File: src/rtl/simplerisc_pkg.sv
// Shared SimpleRISC definitions: opcodes, the NOP encoding, pipe FSM states
// and operand-usage helpers used by the load-use interlock.
package simplerisc_pkg;

    localparam logic [4:0] OP_ADD  = 5'b00000;
    localparam logic [4:0] OP_SUB  = 5'b00001;
    localparam logic [4:0] OP_MUL  = 5'b00010;
    localparam logic [4:0] OP_DIV  = 5'b00011;
    localparam logic [4:0] OP_MOD  = 5'b00100;
    localparam logic [4:0] OP_CMP  = 5'b00101;
    localparam logic [4:0] OP_AND  = 5'b00110;
    localparam logic [4:0] OP_OR   = 5'b00111;
    localparam logic [4:0] OP_NOT  = 5'b01000;
    localparam logic [4:0] OP_MOV  = 5'b01001;
    localparam logic [4:0] OP_LSL  = 5'b01010;
    localparam logic [4:0] OP_LSR  = 5'b01011;
    localparam logic [4:0] OP_ASR  = 5'b01100;
    localparam logic [4:0] OP_NOP  = 5'b01101;
    localparam logic [4:0] OP_LD   = 5'b01110;
    localparam logic [4:0] OP_ST   = 5'b01111;
    localparam logic [4:0] OP_BEQ  = 5'b10000;
    localparam logic [4:0] OP_BGT  = 5'b10001;
    localparam logic [4:0] OP_B    = 5'b10010;
    localparam logic [4:0] OP_CALL = 5'b10011;
    localparam logic [4:0] OP_RET  = 5'b10100;

    localparam logic [31:0] NOP_INSN = 32'h6800_0000;
    localparam logic [3:0]  RA_REG   = 4'd15;

    typedef enum logic {
        ST_RUN   = 1'b0,
        ST_STALL = 1'b1
    } pipe_state_t;

    function automatic logic reads_rs1(input logic [4:0] op);
        return !(op == OP_NOP || op == OP_B || op == OP_CALL ||
                 op == OP_RET || op == OP_MOV || op == OP_NOT);
    endfunction

    // Register-form ALU ops (add..asr, including cmp/not/mov) take rs2.
    function automatic logic reads_rs2(input logic [4:0] op, input logic imm);
        return !imm && (op <= OP_ASR);
    endfunction

    function automatic logic reads_rd(input logic [4:0] op);
        return op == OP_ST;
    endfunction

endpackage

File: src/rtl/of_ex_pipe_reg_load_use_detect.sv
// Combinational load-use detector: a valid load in EX whose destination is
// read as a source by the instruction currently in OF.
module load_use_detect
    import simplerisc_pkg::*;
(
    input  logic       valid_e,
    input  logic [4:0] op_e,
    input  logic [3:0] rd_e,
    input  logic [4:0] op_of,
    input  logic       imm_of,
    input  logic [3:0] rd_of,
    input  logic [3:0] rs1_of,
    input  logic [3:0] rs2_of,
    output logic       lu
);

    logic src_hit;

    always_comb begin
        src_hit = 1'b0;
        if (reads_rs1(op_of) && rs1_of == rd_e)
            src_hit = 1'b1;
        if (reads_rs2(op_of, imm_of) && rs2_of == rd_e)
            src_hit = 1'b1;
        if (reads_rd(op_of) && rd_of == rd_e)
            src_hit = 1'b1;
        // ret implicitly reads the return-address register
        if (op_of == OP_RET && rd_e == RA_REG)
            src_hit = 1'b1;
        lu = valid_e && (op_e == OP_LD) && src_hit;
    end

endmodule

File: src/rtl/of_ex_pipe_reg.sv
// OF->EX pipeline latch with a one-bubble load-use interlock, branch flush
// and a saturating stall-cycle counter.
module of_ex_pipe_reg
    import simplerisc_pkg::*;
#(
    parameter int DATA_W = 32,
    parameter int CTRL_W = 22,
    parameter int CNT_W  = 16
) (
    input  logic              clk,
    input  logic              rst,
    input  logic [31:0]       instruction_of,
    input  logic [DATA_W-1:0] pc_of,
    input  logic [DATA_W-1:0] op1_of,
    input  logic [DATA_W-1:0] op2_of,
    input  logic [DATA_W-1:0] immx_of,
    input  logic [CTRL_W-1:0] ctrl_of,
    input  logic              isBranchTaken,
    output logic [31:0]       instruction_e,
    output logic [DATA_W-1:0] pc_e,
    output logic [DATA_W-1:0] op1_e,
    output logic [DATA_W-1:0] op2_e,
    output logic [DATA_W-1:0] immx_e,
    output logic [CTRL_W-1:0] ctrl_e,
    output logic              valid_e,
    output logic              stall_if,
    output logic [CNT_W-1:0]  stall_count,
    output pipe_state_t       fsm_state
);

    logic lu;

    load_use_detect u_lu (
        .valid_e (valid_e),
        .op_e    (instruction_e[31:27]),
        .rd_e    (instruction_e[25:22]),
        .op_of   (instruction_of[31:27]),
        .imm_of  (instruction_of[26]),
        .rd_of   (instruction_of[25:22]),
        .rs1_of  (instruction_of[21:18]),
        .rs2_of  (instruction_of[17:14]),
        .lu      (lu)
    );

    // A flush wins over the interlock: the consumer is squashed anyway.
    assign stall_if = !rst && (fsm_state == ST_RUN) && lu && !isBranchTaken;

    always_ff @(posedge clk) begin
        if (rst) begin
            fsm_state     <= ST_RUN;
            instruction_e <= NOP_INSN;
            pc_e          <= '0;
            op1_e         <= '0;
            op2_e         <= '0;
            immx_e        <= '0;
            ctrl_e        <= '0;
            valid_e       <= 1'b0;
            stall_count   <= '0;
        end else begin
            case (fsm_state)
                ST_RUN:   fsm_state <= stall_if ? ST_STALL : ST_RUN;
                ST_STALL: fsm_state <= ST_RUN;
                default:  fsm_state <= ST_RUN;
            endcase

            if (isBranchTaken || stall_if) begin
                // Bubble: data fields keep stale values, only identity is cleared.
                instruction_e <= NOP_INSN;
                ctrl_e        <= '0;
                valid_e       <= 1'b0;
            end else begin
                instruction_e <= instruction_of;
                pc_e          <= pc_of;
                op1_e         <= op1_of;
                op2_e         <= op2_of;
                immx_e        <= immx_of;
                ctrl_e        <= ctrl_of;
                valid_e       <= 1'b1;
            end

            if (stall_if && stall_count != {CNT_W{1'b1}})
                stall_count <= stall_count + CNT_W'(1);
        end
    end

endmodule

File: config.mk
export PLATFORM = asap7
export DESIGN_NAME = of_ex_pipe_reg
export DESIGN_NICKNAME = d
export VERILOG_FILES = /design/src/rtl/simplerisc_pkg.sv /design/src/rtl/of_ex_pipe_reg_load_use_detect.sv /design/src/rtl/of_ex_pipe_reg.sv
export SDC_FILE = /design/constraint.sdc
export NUM_CORES = 1
export LEC_CHECK = 0
export ABC_AREA = 1
export BUFFER_PORTS_ARGS = -buffer_cell BUFx2_ASAP7_75t_R
export CORE_MARGIN = 2
export CORE_UTILIZATION = 53
export CORNER = BC
export DETAILED_ROUTE_END_ITERATION = 10
export PLACE_DENSITY = 0.93
export SETUP_SLACK_MARGIN = 2.0
export SLEW_MARGIN = 10
export SYNTH_ARGS = -nofsm -noshare
export SYNTH_HDL_FRONTEND = slang
export SYNTH_SLANG_ARGS = --single-unit
File: constraint.sdc
# times in ps, capacitances in fF
create_clock -name clk -period 255 [get_ports clk]
set_input_delay 12.75 -clock clk [delete_from_list [all_inputs] [get_ports clk]]
set_output_delay 12.75 -clock clk [all_outputs]
set_load 2 [all_outputs]
# Yosys cells after proc, flatten, opt, wreduce, memory -nomap -nowiden
# Cells that the tools add are included.
# W data, S select, Z words.
# totals
register_bits,200
latchBits,0
ramBits,0
romBits,0
elab_cells,54
n_memories,0
# op_classes
addsub,1
multipliers,0
n_div,0
magnitude_cmp,1
eq_ne,13
shifts,0
muxes,7
bitwise_logic,1
reduce_logical,22
# ops
operator,n
$eq A5 B4 Y1 const B,5
$add A16 B1 Y16 const B,1
$ne A16 B16 Y1 const B,1
$eq A5 B5 Y1 const B,3
$eq A4 B4 Y1,3
$logic_and A1 B1 Y1,11
$logic_or A1 B1 Y1,6
$mux W1,6
$le A5 B4 Y1 const B,1
$eq A4 B4 Y1 const B,1
$logic_not A1 Y1,4
$pmux W1 S2,1
$reduce_or A2 Y1,1
$not A1 Y1,1

# Depth between registers and ports, before layout
# Gate-level depths: netlist of run 1.
# logic_depth
word_depth,17
ltp_mapped,13

# Hierarchy
# A second synthesis of run 1 with hierarchy kept.
# unflattened
cells_unflattened,942
area_unflattened_um2,119.818
# modules_own_cells
module,instances,cells_per_inst,area_per_inst_um2,seq_area_each_um2
of_ex_pipe_reg,1,883,113.957,58.320
load_use_detect,1,59,5.861,0.000

# Worst setup path after synthesis of run 1
# No wires, ideal clock.
# synth_path
path_kind,register to register
start,register stall_count[0]
end,register stall_count[4]
setup_ps,13.9
t_arrival_ps,212.5
t_required_ps,241.1
slack_ps,28.6
stages_incl_launch_ff,10
synth_period_minus_slack_ps,226.4
cell_sequence,DFFHQNx1 -> NOR2x2 -> NAND3x1 -> NOR3x1 -> NAND2x1 -> NOR2x2 -> INVx3 -> BUFx6f -> NAND3x1 -> AOI21x1
# synth_between
elab_chain_len,2
word_cells_on_any_way,3
classes_between,add/sub (1); eq/ne (1); reduce/logical (1)
# synth_lines
item,line,rtl
start: declaration,of_ex_pipe_reg.sv:27,"output logic [CNT_W-1:0] stall_count,"
start signal: assignment,of_ex_pipe_reg.sv:82,stall_count <= stall_count + CNT_W'(1);
branches (longest 2 deep; another with $add A16 B1 Y16),--,
# Several ways; the timed one is not identified.
# A chain may end at the register's enable or synchronous reset.

# Final worst setup path of run 1
# layout_path
start,register instruction_e[24]
end,register op2_e[1]
# layout_between
elab_chain_len,10
word_cells_on_any_way,16
classes_between,eq/ne (4); mux (4); reduce/logical (8)
# layout_lines
item,line,rtl
start: declaration,of_ex_pipe_reg.sv:19,"output logic [31:0] instruction_e,"
start signal: assignment,of_ex_pipe_reg.sv:72,instruction_e <= instruction_of;
$eq A4 B4 Y1,of_ex_pipe_reg_load_use_detect.sv:21,if (reads_rs1(op_of) && rs1_of == rd_e)
$logic_and A1 B1 Y1,of_ex_pipe_reg_load_use_detect.sv:21,
$mux W1,of_ex_pipe_reg_load_use_detect.sv:21,
$mux W1,of_ex_pipe_reg_load_use_detect.sv:23,"if (reads_rs2(op_of, imm_of) && rs2_of == rd_e)"
$mux W1,of_ex_pipe_reg_load_use_detect.sv:25,if (reads_rd(op_of) && rd_of == rd_e)
$mux W1 *,of_ex_pipe_reg_load_use_detect.sv:28,if (op_of == OP_RET && rd_e == RA_REG)
$logic_and A1 B1 Y1 *,of_ex_pipe_reg_load_use_detect.sv:30,lu = valid_e && (op_e == OP_LD) && src_hit;
$logic_and A1 B1 Y1 * (2 in a row),of_ex_pipe_reg.sv:46,assign stall_if = !rst && (fsm_state == ST_RUN) && lu && !isBranchTaken;
$logic_or A1 B1 Y1 *,of_ex_pipe_reg.sv:66,if (isBranchTaken || stall_if) begin
end signal: assignment,of_ex_pipe_reg.sv:75,op2_e <= op2_of;
end: declaration,of_ex_pipe_reg.sv:22,"output logic [DATA_W-1:0] op2_e,"
# Every way passes the cells marked *; elsewhere a longest branch is shown, timed or not.

==> impl_results.md, run 1 <==
* Status: finished, violations left
* Failing checks: setup timing
* Final std cell area, no fill at 241 µm²
* Final non-filler cell total at ~2,300
* Worst Hold Path Cells at 6
* Most common cell after layout, fill and taps aside: BUFx2
* Min-Delay Endpoint: pc_e[4]
* Placement Cell Area at 177 µm²
* Die width at 20.8 µm
* Total power per unit cell area at 12,700 nW/µm²
* Hold crit path type: in -> reg
* Final worst-path cycle share at 107%
* Wirelength, routed at 6.68 mm
* Remaining DRCs at 0
* CP top delay family: buffers and inverters
* Total Die Area at 434 µm²
* Synth-to-Final Area Change at 60.3%
* Via count at 16,493
* Max Buffers Root-to-Sink at 2
* Final weighted congestion of routability-driven global placement at between 0.5 and 0.6
* First-pass GRT wire length at 7.17 mm
* DR iter-0 viols at 316
* Skew-Pair Late Insertion Delay at 66 ps
* Area inside the core boundary at approximately 280 µm²
* Proportion of netlist area held by the largest area contributor at 38.8%
* Syn Area/Cell at 0.137 µm²
* Cell taking the most area after synthesis: DFFHQNx1
* Post-DR vias/cell at 7.26
* Crit path max-delay cell type: DFFHQNx2
* Final core area utilization at 87.4%
* Tot GR Track Use at 13.0%
* Type of element launching the critical path: flip-flop
* Hold Slack at 1.24 ps
* Maximum Capacitance Violations at 0
* Clock-pin slew reported for the worst setup and hold paths after clock tree synthesis at 18 ps
* YS warnings at 1
* Clock sink count at 200
* RR Endpoint: op2_e[1]
* Final ANT Viol Nets at 0
* Number of hold violations in the final report at 0
* Vias in the first global route at 12,559
* Total clock buffers created by CTS at 17
* Setup_tns at -953 ps
* Critical hold path startpoint: pc_of[4]
* Number of optimization iterations in the first detailed-route pass at 4
* Distinct cell type count of the synthesized netlist at 26
* Initial core utilization at 54.5%
* Critical path start-end classification: reg -> reg
* Reg-to-reg setup timing slack at -18 ps
* Headroom to the max-slew limit at between 15 and 20%
* Level count of the clock H-tree at 4
* Leakage power summed over all cells at 160 nW
* Top area cells in the synthesized netlist: DFFHQNx1 (39%), NAND3x1 (16%), AOI21x1 (12%), OAI21x1 (11%), INVx1 (6.1%)
* Fill cell instance count of the final layout at 657
* WL/cell at around 2.9 µm
* Critical path startpoint: instruction_e[24]
* HPWL reported at the end of detailed placement at 3.04 mm
* Seq cells post-synth at 200
* Post-synthesis net count at 1,280
* Top achievable clock speed at 3660 MHz
* Number of instances in the placed design at 1,548
* TritonCTS clock tree: built
* Fraction of the yosys area taken by sequential cells at 38.8%
* Maximum number of pins on one net before global-route repair at a little under 90
* CP arrival at 323 ps
* Final-report max-slew violation count at 0
* Worst path buffer plus inverter count at 5
* Fraction of final layout cells with drive strength greater than 1 at 55.6%
* Net total in the final layout at between 2,000 and 2,500
* Worst VDD drop at 5.40 mV
* Worst reg2reg path startpoint: instruction_e[24]
* Area used by multi-input combinational logic at 74.7 µm²
* Biggest cell delay along the critical path at 56 ps
* Number of port buffers at 385
* Sequential Area at 58.4 µm²
* Final critical path time including I/O delays and setup at about 270 ps
* Master cell of the clock root buffer: BUFx4
* Remaining global-route overflow at 0
* Endpoint kind of the worst setup timing path: flip-flop
* Worst-path cell chain: NOR2x1 > NAND2x1 > BUFx3 > NOR3x1 > AOI21x1 > NAND2x1 > OAI21x1 > BUFx6f > BUFx12f > BUFx12f > NAND3x1 > BUFx3 > AOI21x1
* WP data required at slightly above 300 ps
* Total inserted antenna cells at 0
* Row count at 61
* Worst Tran Pin Value at 262 ps
* Number of cell instances on the worst register-to-register path at 13
* Clock Skews at 5.83 ps
* Number of setup violations in the final report at 135
* Highest-count cells in the layout ignoring fill and taps: BUFx2 (1,002), INVx1 (209), DFFHQNx1 (196)
* Synthesized instance count at 1,095
* Area of the mapped netlist at about 150 µm²
* RSZ-0062 raised after global routing: yes
* Chip height at 20.8 µm
* Maximum net fanout on the critical path at 9
* Top Ports at between 300 and 400
* Smallest setup slack after layout at -18.0 ps
## cells by family after synthesis
family | synth area share (%)
compound gates | 23.0
xor+xnor | 2.57
simple gates | 23.3
flops | 38.8
buf+inv | 12.3
## worst max-delay path by stage
stage	slack, ps	to	cells past startpoint
2_1_floorplan	29	stall_count[4]	9
3_3_place_gp	19	pc_e[22]	10
3_5_place_dp	16	immx_e[4]	10
4_1_cts	2	stall_if	7
5_1_grt	-22	op2_e[1]	13
6_report	-18	op2_e[1]	13
## flip-flops by register name, summed over array words and instances (netlist names), 16 cells and up
name,count
stall_count,16
ctrl_e,22
instruction_e,32
pc_e,32
op2_e,32
immx_e,32
op1_e,32
## worst reg2reg max path, stage delays in order (launching register included)
cell	delay, ps
DFFHQNx2	56
NOR2x1	16
NAND2x1	17
BUFx3	17
NOR3x1	10
AOI21x1	14
NAND2x1	12
OAI21x1	23
BUFx6f	19
BUFx12f	16
BUFx12f	18
NAND3x1	13
BUFx3	19
AOI21x1	9
## cells in the mapped netlist, drive strengths merged
library cell  number
AND2               7
AND3              55
AND4               2
AOI21            150
BUF               92
DFFHQN           200
INV              212
NAND2             22
NAND3            150
NOR2              28
NOR3               4
OAI21            147
OR3                1
OR4                1
XNOR2              3
XOR2              21
## metal layers
layer  wire length (µm)  share of wire, %  vias to the layer above  track usage (%)
M1                    -                 -                     5579                -
M2                 1820                27                     8537             25.3
M3                 3350                50                     2011             26.9
M4                 1120                17                      364             7.09
M5                  401               6.0                        2             4.44
M6                    2             0.030                        0                0
M7                    0                 0                        -                0
## report_power, final
group | switching (mW) | internal [mW]
Sequential | 0.0236 | 1.24
Combinational | 0.357 | 0.368
Clock | 0.530 | 0.554
Total | 0.910 | 2.16
## repair_timing
| action | in CTS | in global routing |
|---|---|---|
| cloned | 1 | 8 |
| endpoints found under the hold margin | 183 | 173 |
| gates resized for setup | 6 | 106 |
| hold buffers | 319 | 342 |
| setup buffers | 5 | 31 |
| setup endpoints to repair | 1 | 149 |
| pin swaps | 3 | 29 |
## stage by stage
| stage | worst slack, ps | total power [mW] |
|---|---|---|
| after global placement | 18.9 | 1.74 |
| after CTS | 2.23 | 2.87 |
| after floorplan | 28.6 | 1.58 |
| after global routing | -21.9 | 3.10 |
| final | -18.0 | 3.07 |
| after detailed placement | 15.9 | 1.74 |
## layout make-up
| class | count | share of cell area, % |
|---|---|---|
| clock buffers | 22 | 1.95 |
| inverters | 212 | 3.88 |
| well taps | 122 | 1.48 |
| clock inverters | 10 | 0.811 |
| flip-flops and latches | 200 | 24.2 |
| multi-input cells | 591 | 31.0 |
| repair buffers | 1114 | 36.7 |
No activity file was read; power rests on OpenSTA's default activity.
==> run 2, diff against run 1 <==
Settings changed: CTS_BUF_LIST set to BUFx2_ASAP7_75t_R BUFx4_ASAP7_75t_R BUFx8_ASAP7_75t_R, REMOVE_ABC_BUFFERS set to 1.
==> run 2 against run 1 <==
The flow still finishes with violations (setup timing). Critical path type unchanged. Via count is 3.7% lower. Clock skew is 1.4 ps higher. Sequential cell count stayed put. Critical endpoint is now immx_e[27]. Maximum frequency is 3.7% higher. Worst hold slack better by 0.067 ps.
==> impl_results.md, run 2 (synthesis results as in run 1) <==
* Fraction of final layout cells with drive strength greater than 1 at ~55%
* Sequential Area at 58.4 µm²
* Final ANT Viol Nets at 0
* Top achievable clock speed at 3800 MHz
* Number of cell instances on the worst register-to-register path at 11
* CP arrival at 312 ps
* Row count at between 60 and 70
* Smallest setup slack after layout at -8.16 ps
* Remaining global-route overflow at 0
* Headroom to the max-slew limit at between 30 and 40%
* Area used by multi-input combinational logic at 73.6 µm²
* Clock-pin slew reported for the worst setup and hold paths after clock tree synthesis at 19 ps
* Total Die Area at 434 µm²
* Number of instances in the placed design at 1,547
* RSZ-0062 raised after global routing: yes
* Total power at 2.85 mW
* Final non-filler cell total at 2,241
* Worst Tran Pin Value at about 200 ps
* Min-Delay Endpoint: op1_e[21]
* Final weighted congestion of routability-driven global placement at 0.582
* Initial core utilization at around 55%
* Total inserted antenna cells at 0
* Vias in the first global route at roughly 13,000
* Setup_tns at -124 ps
* Leakage power summed over all cells at about 140 nW
* Failing checks: setup timing
* Area inside the core boundary at 276 µm²
* Post-DR vias/cell at around 7.1
* Clock sink count at 200
* Maximum number of pins on one net before global-route repair at between 80 and 90
* Max Buffers Root-to-Sink at 2
* Net total in the final layout at 2,291
* Highest-count cells in the layout ignoring fill and taps: BUFx2 (1,028), INVx1 (209), DFFHQNx1 (196)
* Critical path start-end classification: reg -> reg
* Number of port buffers at 385
* Endpoint kind of the worst setup timing path: flip-flop
* Final worst-path cycle share at 103%
* Maximum Capacitance Violations at 0
* Status: finished, violations left
* Wirelength, routed at 6.36 mm
* Final critical path time including I/O delays and setup at 263 ps
* First-pass GRT wire length at 7.25 mm
* Most common cell after layout, fill and taps aside: BUFx2
* Top Ports at 386
* Die width at 20.8 µm
* Number of setup violations in the final report at 47
* Critical hold path startpoint: isBranchTaken
* HPWL reported at the end of detailed placement at approximately 3.0 mm
* Synth-to-Final Area Change at 55.1%
* Level count of the clock H-tree at 4
* Tot GR Track Use at 13.3%
* Hold crit path type: in -> reg
* Master cell of the clock root buffer: BUFx4
* Maximum net fanout on the critical path at 20
* Worst Hold Path Cells at 4
* Hold Slack at 1.31 ps
* Total clock buffers created by CTS at 17
* Chip height at about 21 µm
* TritonCTS clock tree: built
* Number of hold violations in the final report at 0
* Remaining DRCs at 0
* Clock Skews at 7.23 ps
* Reg-to-reg setup timing slack at -8 ps
* Number of optimization iterations in the first detailed-route pass at 6
* Placement Cell Area at 177 µm²
* RR Endpoint: immx_e[27]
* Fill cell instance count of the final layout at 799
* WL/cell at around 2.8 µm
* Final std cell area, no fill at 233 µm²
* Worst VDD drop at 7.61 mV
* Setup WS pre-CTS at 17.8 ps
* Total power per unit cell area at roughly 12,000 nW/µm²
* Skew-Pair Late Insertion Delay at 64 ps
* Via count at 15,878
* Type of element launching the critical path: flip-flop
* WP data required at approximately 300 ps
* Worst reg2reg path startpoint: instruction_e[24]
* DR iter-0 viols at about 350
* Final core area utilization at 84.6%
* Final-report max-slew violation count at 0
run 2: cell types whose count changed in the layout (fill, tap and decap cells not counted), moves of 11 or more:
cell / change
BUFx3: -33
BUFx2: +26
BUFx8: +17
BUFx10: -15
BUFx12f: -15
BUFx6f: -11
run 2: power by group:
group	leakage (nW)	total (mW)	internal, mW	switching [mW]
registers	32.6	1.26	1.23	0.0237
logic	107	0.703	0.356	0.348
clock network	3.95	0.891	0.362	0.528
total	144	2.85	1.95	0.900
run 2: area by class of cell:
cell class              instances  area share [%]
repair buffers               1084            35.2
multi-input cells             591            31.5
flip-flops and latches        200            25.0
inverters                     212            4.01
well taps                     122            1.53
clock inverters                14            1.38
clock buffers                  18            1.32
run 2: worst max-delay path by stage:
stage               depth (start not counted)  slack, ps    endpoint         startpoint
detailed placement                         10         18   op2_e[10]  instruction_e[24]
floorplan                                   7       -531   ctrl_e[0]  instruction_e[24]
global route                               11        -10     pc_e[7]  instruction_e[24]
finish                                     11         -8  immx_e[27]  instruction_e[24]
CTS                                         8          3    stall_if  instruction_e[25]
global placement                           10         21   op2_e[28]  instruction_e[24]
run 2: what timing repair did:
item / in CTS / in global routing
gates resized for setup: 6 / 16
gates cloned: 1 / 1
setup buffers: 3 / 10
setup endpoints to repair: 1 / 96
pin swaps: 3 / 13
hold buffers: 319 / 335
endpoints found under the hold margin: 188 / 170
run 2: layer usage:
metal	wire [µm]	part of all wire [%]	vias to the layer above	GRT usage [%]
M4	931	15	394	7.48
M6	0	0	2	0
M1	-	-	5527	-
M2	1700	27	8260	24.2
M5	499	7.8	8	4.76
M7	0	0	-	0
M3	3220	51	1687	28.4
run 2: worst max-delay path, stage by stage (launching register included):
cell and delay, ps:
DFFHQNx2 58, XOR2x2 27, NAND3x1 13, NOR2x1 13, INVx1 12, NOR2x1 13
OAI21x1 17, BUFx6f 20, BUFx12f 19, NAND3x1 11, BUFx2 20, AOI21x1 10
